[src/rtl/jedro1_alu_pkg.sv]
// Shared constants for the jedro_1 core: datapath widths and ALU operation codes.
// The decoder imports the same ALU_OP_* codes, so change them here only.
package jedro_1_defines;

   localparam int DATA_WIDTH     = 32;
   localparam int ALU_OP_WIDTH   = 4;
   localparam int REG_ADDR_WIDTH = 5;

   // Codes are {funct7[5], funct3}
   localparam logic [ALU_OP_WIDTH-1:0] ALU_OP_ADD  = 4'b0000;
   localparam logic [ALU_OP_WIDTH-1:0] ALU_OP_SLL  = 4'b0001;
   localparam logic [ALU_OP_WIDTH-1:0] ALU_OP_SLT  = 4'b0010;
   localparam logic [ALU_OP_WIDTH-1:0] ALU_OP_SLTU = 4'b0011;
   localparam logic [ALU_OP_WIDTH-1:0] ALU_OP_XOR  = 4'b0100;
   localparam logic [ALU_OP_WIDTH-1:0] ALU_OP_SRL  = 4'b0101;
   localparam logic [ALU_OP_WIDTH-1:0] ALU_OP_OR   = 4'b0110;
   localparam logic [ALU_OP_WIDTH-1:0] ALU_OP_AND  = 4'b0111;
   localparam logic [ALU_OP_WIDTH-1:0] ALU_OP_SUB  = 4'b1000;
   localparam logic [ALU_OP_WIDTH-1:0] ALU_OP_SRA  = 4'b1101;

   typedef enum logic [1:0] {
      SHIFT_SLL = 2'b00,
      SHIFT_SRL = 2'b01,
      SHIFT_SRA = 2'b10
   } shift_mode_e;

endpackage

[src/rtl/jedro1_alu_shifter.sv]
// Combinational 32-bit barrel shifter for SLL/SRL/SRA.
// Only the 5-bit shift amount is seen here; upper operand-B bits are dropped by the caller.
module jedro1_alu_shifter
   import jedro_1_defines::*;
(
   input  logic [31:0]  opa,
   input  logic [4:0]   shamt,
   input  shift_mode_e  mode,
   output logic [31:0]  res
);

   always_comb begin
      res = '0;
      case (mode)
         SHIFT_SLL: res = opa << shamt;
         SHIFT_SRL: res = opa >> shamt;
         SHIFT_SRA: res = $unsigned($signed(opa) >>> shamt);
         default:   res = '0;
      endcase
   end

endmodule

[src/rtl/jedro1_alu.sv]
// Registered RV32I integer ALU: one-cycle latency, result plus signed-overflow flag,
// with the destination address and writeback enable carried alongside the result.
module jedro1_alu
   import jedro_1_defines::*;
#(
   parameter int DATA_WIDTH     = jedro_1_defines::DATA_WIDTH,
   parameter int ALU_OP_WIDTH   = jedro_1_defines::ALU_OP_WIDTH,
   parameter int REG_ADDR_WIDTH = jedro_1_defines::REG_ADDR_WIDTH
) (
   input  logic                      clk_i,
   input  logic                      rstn_i,
   input  logic [ALU_OP_WIDTH-1:0]   alu_op_sel_i,
   input  logic [DATA_WIDTH-1:0]     opa_i,
   input  logic [DATA_WIDTH-1:0]     opb_i,
   output logic [DATA_WIDTH-1:0]     res_o,
   output logic                      overflow_o,
   input  logic [REG_ADDR_WIDTH-1:0] reg_alu_dest_addr_i,
   output logic [REG_ADDR_WIDTH-1:0] reg_alu_dest_addr_o,
   input  logic                      alu_reg_wb_i,
   output logic                      alu_reg_wb_o
);

   logic [DATA_WIDTH-1:0] add_res;
   logic [DATA_WIDTH-1:0] sub_res;
   logic [DATA_WIDTH-1:0] shift_res;
   logic                  add_ovf;
   logic                  sub_ovf;
   logic                  slt;
   logic                  sltu;
   shift_mode_e           shift_mode;
   logic [DATA_WIDTH-1:0] res_next;
   logic                  ovf_next;

   assign add_res = opa_i + opb_i;
   assign sub_res = opa_i - opb_i;
   assign slt     = $signed(opa_i) < $signed(opb_i);
   assign sltu    = opa_i < opb_i;

   // Overflow: result sign disagrees with opa's sign when the operation could not legally flip it
   assign add_ovf = (opa_i[DATA_WIDTH-1] == opb_i[DATA_WIDTH-1]) &&
                    (add_res[DATA_WIDTH-1] != opa_i[DATA_WIDTH-1]);
   assign sub_ovf = (opa_i[DATA_WIDTH-1] != opb_i[DATA_WIDTH-1]) &&
                    (sub_res[DATA_WIDTH-1] != opa_i[DATA_WIDTH-1]);

   always_comb begin
      shift_mode = SHIFT_SRL;
      if (alu_op_sel_i == ALU_OP_SLL) begin
         shift_mode = SHIFT_SLL;
      end else if (alu_op_sel_i == ALU_OP_SRA) begin
         shift_mode = SHIFT_SRA;
      end
   end

   jedro1_alu_shifter u_shifter (
      .opa   (opa_i),
      .shamt (opb_i[4:0]),
      .mode  (shift_mode),
      .res   (shift_res)
   );

   always_comb begin
      res_next = '0;
      ovf_next = 1'b0;
      case (alu_op_sel_i)
         ALU_OP_ADD: begin
            res_next = add_res;
            ovf_next = add_ovf;
         end
         ALU_OP_SUB: begin
            res_next = sub_res;
            ovf_next = sub_ovf;
         end
         ALU_OP_SLT:  res_next = {{(DATA_WIDTH-1){1'b0}}, slt};
         ALU_OP_SLTU: res_next = {{(DATA_WIDTH-1){1'b0}}, sltu};
         ALU_OP_XOR:  res_next = opa_i ^ opb_i;
         ALU_OP_OR:   res_next = opa_i | opb_i;
         ALU_OP_AND:  res_next = opa_i & opb_i;
         ALU_OP_SLL,
         ALU_OP_SRL,
         ALU_OP_SRA:  res_next = shift_res;
         default: begin
            res_next = '0;
            ovf_next = 1'b0;
         end
      endcase
   end

   // Asynchronous reset also kills an in-flight writeback immediately
   always_ff @(posedge clk_i or negedge rstn_i) begin
      if (!rstn_i) begin
         res_o               <= '0;
         overflow_o          <= 1'b0;
         reg_alu_dest_addr_o <= '0;
         alu_reg_wb_o        <= 1'b0;
      end else begin
         res_o               <= res_next;
         overflow_o          <= ovf_next;
         reg_alu_dest_addr_o <= reg_alu_dest_addr_i;
         alu_reg_wb_o        <= alu_reg_wb_i;
      end
   end

endmodule

[config.mk]
export PLATFORM = ihp-sg13g2
export DESIGN_NAME = jedro1_alu
export DESIGN_NICKNAME = d
export VERILOG_FILES = /design/src/rtl/jedro1_alu_pkg.sv /design/src/rtl/jedro1_alu_shifter.sv /design/src/rtl/jedro1_alu.sv
export SDC_FILE = /design/constraint.sdc
export NUM_CORES = 1
export LEC_CHECK = 0
export BUFFER_PORTS_ARGS = -buffer_cell sg13g2_buf_2
export CORE_MARGIN = 30
export CORE_UTILIZATION = 60
export DETAILED_ROUTE_END_ITERATION = 10
export PLACE_DENSITY = 0.8
export SLEW_MARGIN = 20
export SYNTH_ARGS = -nofsm -noshare
export SYNTH_HDL_FRONTEND = slang
export SYNTH_HIERARCHICAL = 1
export SYNTH_SLANG_ARGS = --single-unit
[constraint.sdc]
create_clock -name clk_i -period 3.55 [get_ports clk_i]
set_clock_uncertainty 0.05 [all_clocks]
set_input_delay 0.5325 -clock clk_i [delete_from_list [all_inputs] [get_ports clk_i]]
set_output_delay 0.5325 -clock clk_i [all_outputs]
set_load 0.005 [all_outputs]
# Word level (Yosys, flattened, before mapping)
# Index checks and enable logic that the tools add are counted.
# word_totals
ff_bits	39
latch_bits	0
ramBits	0
rom_bits	0
in_bits	76
out_inout_bits	39
word_cells	39
memories	0
# classes
n_addsub	2
n_mul	0
n_div	0
magnitude_cmp	2
eq_ne	15
shift	3
mux	5
bitwise	3
reduce_logical	5
# op_table
op	count
32-bit one-hot mux with 8 select lines	1
32-bit one-hot mux with 3 select lines	1
32-bit < comparator	2
32-bit adder	1
32-bit AND	1
32-bit bitwise OR	1
32-bit by 5-bit left shift with 32-bit output	1
32-bit by 5-bit >> shifter with 32-bit output	1
32-bit by 5-bit >>> shifter with 32-bit output	1
32-bit subtractor	1
32-bit bitwise XOR	1
4-bit by 3-bit == test with 1-bit output, second input constant	4
4-bit by 2-bit == test with 1-bit output, second input constant	2
4-bit == test, second input constant	2
4-bit by 1-bit == test with 1-bit output, second input constant	1
4-bit zero test	1
2-bit 2-to-1 mux	2
1-bit != test	3
3-bit OR reduction	1
2-bit by 1-bit == test with 1-bit output, second input constant	1
2-bit == test, second input constant	1
1-bit logical AND	2
2-bit zero test	1
1-bit one-hot mux with 2 select lines	1
1-bit == test	1

# Depth between registers and ports, before layout
# Gate-level depths: netlist (run 1).
# logic_depth
depth_word	6
depth_mapped	20
mapped_depth_nobuf	15

# Cells and area by module
# The synthesis (run 1) kept the hierarchy.
# by_module_without_submodules
mod	instances	cells_each	area_each_um2	seq_area_each_um2
jedro1_alu	1	850	10196.6	1910.6
jedro1_alu_shifter	1	504	7146.1	0.0

# Worst setup path before layout (run 1)
# No wires, ideal clock.
# synth_path
path_type	input-to-reg
startpoint	in opa_i[0]
endpoint	reg overflow_o
setup_time_ns	0.119
t_arrival_ns	2.658
required_time_ns	3.381
setup_slack_ns	0.723
path_stages	18
n_path_buf	3
path_cell_list	buf_8 -> a21o_1 -> a221oi_1 -> o21ai_1 -> and4_1 -> buf_4 -> o21ai_1 -> nand3_1 -> buf_4 -> a221oi_1 -> or3_2 -> a21oi_2 -> a221oi_1 -> nor3_1 -> or4_2 -> nand4_1 -> and3_1 -> mux4_1
# synth_via
elab_chain_cells	4
word_cells_on_any_way	7
classes_between	add/sub (2); eq/ne (2); mux (1); reduce/logical (2)
# synth_lines
item	line_no	text
start, declared	jedro1_alu.sv:13	input logic [DATA_WIDTH-1:0] opa_i,
32-bit subtractor / 32-bit adder (equally long branches)	jedro1_alu.sv:35, jedro1_alu.sv:34	
1-bit != test, on equally long branches	jedro1_alu.sv:43, jedro1_alu.sv:41	
1-bit logical AND, on equally long branches	jedro1_alu.sv:42, jedro1_alu.sv:40	
1-bit one-hot mux with 2 select lines (*)	jedro1_alu.sv:64	case (alu_op_sel_i)
named net ovf_next	jedro1_alu.sv:32	logic ovf_next;
end signal, assigned	jedro1_alu.sv:97	overflow_o <= ovf_next;
end, declared	jedro1_alu.sv:16	output logic overflow_o,
# The timed path passes the listed nets; every way through them passes the cells marked *.

# Worst setup path after layout (run 1)
# layout_path
startpoint	in opa_i[1]
endpoint	reg overflow_o
# The elaborated chain is that of the path after synthesis.

==> results of run 1 <==
[cells in the final DEF, fill, tap and decap left out, types with 33 or more instances in the layout]
cell type | netlist | layout
nor2_1 | 83 | 83
dfrbpq_1 | 39 | 39
a221oi_1 | 79 | 79
mux4_1 | 55 | 55
o21ai_1 | 174 | 174
buf_1 | 82 | 173
nor3_1 | 33 | 33
a21oi_1 | 105 | 105
buf_2 | 28 | 116
mux2_1 | 82 | 82
and2_1 | 36 | 36
xnor2_1 | 56 | 56
inv_1 | 65 | 66
nand2_1 | 135 | 135
[cell families (layout without fill, tap and decap cells)]
kind of cell / Yosys count / after routing / synth area share [%]
xor gates and xnor gates: 77 / 77 / 6.44
AOI/OAI and AO/OA: 423 / 423 / 25.6
muxes: 137 / 137 / 20.7
DFF: 39 / 39 / 11.0
buffers and inverters: 240 / 369 / 14.5
and+or+nand+nor: 438 / 438 / 21.8
[final timing paths]
kind / from / endpoint / slack (ns) / cells after the start
min in group asynchronous: rstn_i / res_o[22] / 0.55 / 1
worst min-delay path: reg_alu_dest_addr_i[1] / reg_alu_dest_addr_o[1] / 0.39 / 1
max in group asynchronous: rstn_i / res_o[10] / 2.37 / 3
worst max-delay path: opa_i[1] / overflow_o / 0.14 / 17
[power by group]
part	switching (mW)	total (mW)	internal [mW]
registers	0.00688	0.655	0.648
clock network	0.123	0.311	0.187
logic	0.552	0.939	0.387
total	0.682	1.90	1.22
[state kept, by name, indices dropped and copies added, names as in the netlist]
signal	cells
alu_reg_wb_o	1
reg_alu_dest_addr_o	5
res_o	32
overflow_o	1
[per-layer routing]
layer   GRT usage, %  share of wire (%)  up-vias
Metal1             -                  -     5205
Metal2          28.0                 42     5119
Metal3          20.4                 47      811
Metal4          1.45                 10       45
Metal5         0.206               0.83        -
[final cells by class]
cell class	instances	area (µm²)
clock buffers	9	212
clock inverters	1	5.44
fillers	1572	10400
inverters	70	390
multi-input cells	1075	12900
flip-flops and latches	39	1910
repair buffers	289	2310
[stage by stage]
step	setup WS [ns]	cell area [µm²]	power [mW]
after global placement	0.0915	17500	1.55
after detailed placement	0.0437	17500	1.56
after floorplan	0.723	17300	1.34
after global routing	0.00696	17800	1.99
after CTS	0.243	17700	1.88
final	0.145	17800	1.90
[what timing repair did]
action	in CTS	in global routing
setup buffers	0	2
hold buffers	0	0
endpoints found under the setup margin	0	1
==> flow_summary.json, run 1 <==
{
  "drv_slew": 0,
  "grt_overflow": 0,
  "port_buffers": 114,
  "synth_commonest_cells": "174 x o21ai_1, 135 x nand2_1, 105 x a21oi_1",
  "routabilityCongestion": 0.685,
  "crit_path_max_fanout": 7,
  "ys_seq_elements": 39,
  "drive_gt1_share_pct": 10.3,
  "critPathRequiredTime_ns": 3.56,
  "grt_pass1_wl_um": 74400,
  "crit_slowest_cell": "a221oi_1",
  "ys_seq_area_share_pct": 11.0,
  "grt_pass1_vias": 10400,
  "wl_metal3_um": 23400,
  "ios": 115,
  "ant_nets": 0,
  "firstDrtPassIters": 5,
  "max_freq_mhz": 294,
  "fp.coreArea_um2": 28200,
  "wl_metal4_um": 5220,
  "start_kind": "input pin",
  "p_leak_nw": 734,
  "syn_avg_cell_area_um2": 12.8,
  "path_common_cell": "a221oi_1",
  "cts_made_buffers": 9,
  "hold_class": "in2reg",
  "synth_area_um2": 17300,
  "routed_wl_um": 50100,
  "path_cells": "buf_2 > buf_2 > a21o_1 > a221oi_1 > o21ai_1 > and4_1 > o21ai_1 > nand3_1 > a221oi_1 > or3_2 > a21oi_2 > a221oi_1 > nor3_1 > or4_2 > nand4_1 > and3_1 > mux4_1",
  "wl_per_cell_um": 33.8,
  "synth_cells": 1354,
  "rsz0062_at_grt": "no",
  "dr_total_vias": 11200,
  "viasPerCell": 7.54,
  "cts-root-buf": "buf_8",
  "path_delay_family": "compound AO/OA/AOI/OAI gates",
  "vdd_drop_max_mv": 2.86,
  "yosysMostFrequentCell": "o21ai_1",
  "synth_top_area_cell": "mux4_1",
  "period_share_pct": 95.9,
  "syn_nets": 1430,
  "cts_resized": 0,
  "drv_fanout": 0,
  "clk_path_buf_depth": 2,
  "grt_util_all_layers_pct": 12.3,
  "initial_core_util_pct": 61.5,
  "hold_violations": 0,
  "netlist.area_leader.share_pct": 12.1,
  "end_kind": "register",
  "yosysUniqueCellTypes": 41,
  "cts_tree": "done",
  "max-cap-violations": 0,
  "metal2_length_um": 21100,
  "dieWidth_um": 230,
  "drtIter0Drc": 1017,
  "finalSetupTns_ns": 0,
  "die_height_um": 230,
  "finish.utilization_pct": 63.0,
  "path_class": "in2reg",
  "critPathMaxStageDelay_ns": 0.30,
  "critPathBufInv": 2,
  "synth.area.top_cells": "mux4_1 12%, dfrbpq_1 11%, o21ai_1 9.1%, mux2_1 8.6%, a221oi_1 6.6%",
  "hold_ws_ns": 0.391,
  "ys.flop_type": "dfrbpq_1",
  "die_area_um2": 52900,
  "rows": 44,
  "finalCriticalPeriod_ns": 3.41,
  "finalNonFillerCells": 1483,
  "nets": 1560,
  "taps": 0,
  "synth_warnings": 4,
  "grt_max_degree": 9,
  "n_antenna_cell": 0,
  "slew_headroom_pct": 81.4,
  "cts_max_level": 3,
  "worstMarginPinSlew_ns": 0.466,
  "dp.cells": 1471,
  "power_density_nw_per_um2": 107,
  "outcome": "finished, final reports clean",
  "hpwlAfterDp_um": 42400,
  "area_delta_synth_final_pct": 2.35,
  "cts_num_sinks": 39,
  "setup_viol": 0,
  "antenna_found_initial": 0,
  "clk_pin_slew_ns": 0.03,
  "drc": 0,
  "cp_data_arrival_time_ns": 3.41
}
Note: power is estimated with default switching activity, not from simulation.
==> run 2, diff against run 1 <==
--- a/config.mk
+++ b/config.mk
@@ -5,11 +5,12 @@
 export SDC_FILE = /design/constraint.sdc
 export NUM_CORES = 1
 export LEC_CHECK = 0
+export ABC_AREA = 1
 export BUFFER_PORTS_ARGS = -buffer_cell sg13g2_buf_2
 export CORE_MARGIN = 30
 export CORE_UTILIZATION = 60
 export DETAILED_ROUTE_END_ITERATION = 10
-export PLACE_DENSITY = 0.8
+export PLACE_DENSITY = 0.81
 export SLEW_MARGIN = 20
 export SYNTH_ARGS = -nofsm -noshare
 export SYNTH_HDL_FRONTEND = slang
==> flow_summary.json, run 2 <==
{
  "fillCellCount": 1449,
  "finalCriticalPeriod_ns": 3.49,
  "grt_pass1_vias": 10200,
  "syn_nets": 1587,
  "wl_metal3_um": 19300,
  "dp.cells": 1697,
  "die_height_um": 219,
  "rsz0062_at_grt": "yes",
  "drc": 0,
  "viasPerCell": 6.59,
  "fp.coreArea_um2": 24500,
  "ys_seq_elements": 39,
  "yosysMostFrequentCell": "nand2_1",
  "layout_commonest_cell": "nand2_1",
  "start_kind": "input pin",
  "area_delta_synth_final_pct": 9.23,
  "cp_data_arrival_time_ns": 3.50,
  "critPathRequiredTime_ns": 3.56,
  "synth_commonest_cells": "371 x nand2_1, 320 x nand3_1, 112 x inv_1",
  "dr_total_vias": 11400,
  "metal2_length_um": 19300,
  "routed_wl_um": 43200,
  "rows": 41,
  "hold_class": "in2reg",
  "ant_nets": 0,
  "wl_metal4_um": 4470,
  "worstMarginPinSlew_ns": 0.362,
  "synth_area_um2": 15100,
  "hold_buffers": 0,
  "critPathMaxStageDelay_ns": 0.14,
  "crit_slowest_cell": "xor2_1",
  "routabilityCongestion": 0.587,
  "port_buffers": 114,
  "power_density_nw_per_um2": 101,
  "synth_warnings": 4,
  "grt_pass1_wl_um": 64900,
  "largest_reg_flops": 32,
  "drtIter0Drc": 1257,
  "final.setup.worst_slack_ns": 0.0562,
  "firstDrtPassIters": 5,
  "period_share_pct": 98.4,
  "dp_worst_setup_slack_ns": -0.118,
  "nets": 1801,
  "grt_util_all_layers_pct": 11.4,
  "taps": 0,
  "yosysUniqueCellTypes": 35,
  "syn_avg_cell_area_um2": 10.0,
  "cts_max_level": 3,
  "finalSetupTns_ns": 0,
  "drive_gt1_share_pct": 16.6,
  "max_freq_mhz": 286,
  "drv_fanout": 0,
  "finalNonFillerCells": 1724,
  "largest_registers": "res_o: 32 flops, reg_alu_dest_addr_o: 5 flops",
  "slew_headroom_pct": 85.6,
  "n_antenna_cell": 0,
  "die_area_um2": 47800,
  "final_area_um2": 16500,
  "max-cap-violations": 0,
  "finalPower_mw": 1.67,
  "synth_top_area_cell": "nand3_1",
  "clk_path_buf_depth": 2,
  "netlist.area_leader.share_pct": 19.2,
  "dieWidth_um": 219,
  "cts_tree": "done",
  "grt_max_degree": 9,
  "outcome": "finished, final reports clean",
  "multi_input_area_um2": 11300,
  "finish.utilization_pct": 67.2,
  "cts-root-buf": "buf_8",
  "crit_path_max_fanout": 4,
  "ios": 115,
  "hold_violations": 0,
  "path_class": "in2reg",
  "setup_viol": 0,
  "top_register": "res_o",
  "path_common_cell": "nand2_2",
  "p_leak_nw": 569,
  "seq_area_um2": 1910,
  "synth_cells": 1511,
  "wl_per_cell_um": 25.1,
  "vdd_drop_max_mv": 2.73,
  "hold_ws_ns": 0.399,
  "ys.flop_type": "dfrbpq_1",
  "drv_slew": 0,
  "dpl-instance-area_um2": 16000,
  "initial_core_util_pct": 61.5,
  "mostFrequentLayoutCells": "352 x nand2_1, 320 x nand3_1, 167 x buf_1",
  "end_kind": "register",
  "clk_pin_slew_ns": 0.03,
  "antenna_found_initial": 0,
  "cts_made_buffers": 9,
  "cts_num_sinks": 39,
  "grt_overflow": 0,
  "synth.area.top_cells": "nand3_1 19%, nand2_1 18%, dfrbpq_1 13%, nand2_2 7.4%, nor2_1 5.1%",
  "hpwlAfterDp_um": 36900,
  "ys_seq_area_share_pct": 12.7
}
-- run 2: report_power, final --
| group | switching [mW] | internal (mW) | total (mW) |
|---|---|---|---|
| logic | 0.465 | 0.259 | 0.724 |
| registers | 0.00541 | 0.646 | 0.651 |
| clock network | 0.108 | 0.186 | 0.295 |
-- run 2: worst max-delay path, delay by kind of cell --
family | cells | cell delay (ns)
AOI/OAI and AO/OA | 6 | 0.65
and+or+nand+nor | 31 | 2.13
xor gates and xnor gates | 1 | 0.14
buffers and inverters | 1 | 0.05
-- run 2: kinds of logic (layout without fill, tap and decap cells) --
logic type / after synthesis / count (layout) / share of synthesized area [%]
xor gates and xnor gates: 10 / 10 / 0.961
and+or+nand+nor: 1056 / 1056 / 59.8
DFF: 39 / 39 / 12.7
buffers and inverters: 203 / 416 / 13.1
AOI/OAI and AO/OA: 203 / 203 / 13.5
-- run 2: area by class of cell --
class,instances,share of cell area [%]
sequential,39,11.6
timing repair buffer,282,14.1
multi-input combinational,1269,68.5
inverter,124,4.48
clock buffer,9,1.29
clock inverter,1,0.0330
-- run 2: what timing repair did --
action | CTS | global route
gates resized for setup | 0 | 32
hold endpoints to repair | 0 | 0
setup endpoints to repair | 0 | 8
setup buffers | 0 | 17
-- run 2: worst paths after layout --
kind / from / to / slack (ns) / cells after the start
worst max-delay path: opb_i[1] / res_o[31] / 0.06 / 39
worst min-delay path: reg_alu_dest_addr_i[0] / reg_alu_dest_addr_o[0] / 0.40 / 1
max in group asynchronous: rstn_i / res_o[12] / 2.38 / 3
min in group asynchronous: rstn_i / reg_alu_dest_addr_o[2] / 0.50 / 1
-- run 2: per-layer routing --
layer   part of all wire, %  track usage (%)  vias up
Metal2                   45             27.5     5076
Metal4                   10            0.608       16
Metal3                   45             18.3      768
Metal5                 0.31                0        -
Metal1                    -                -     5493
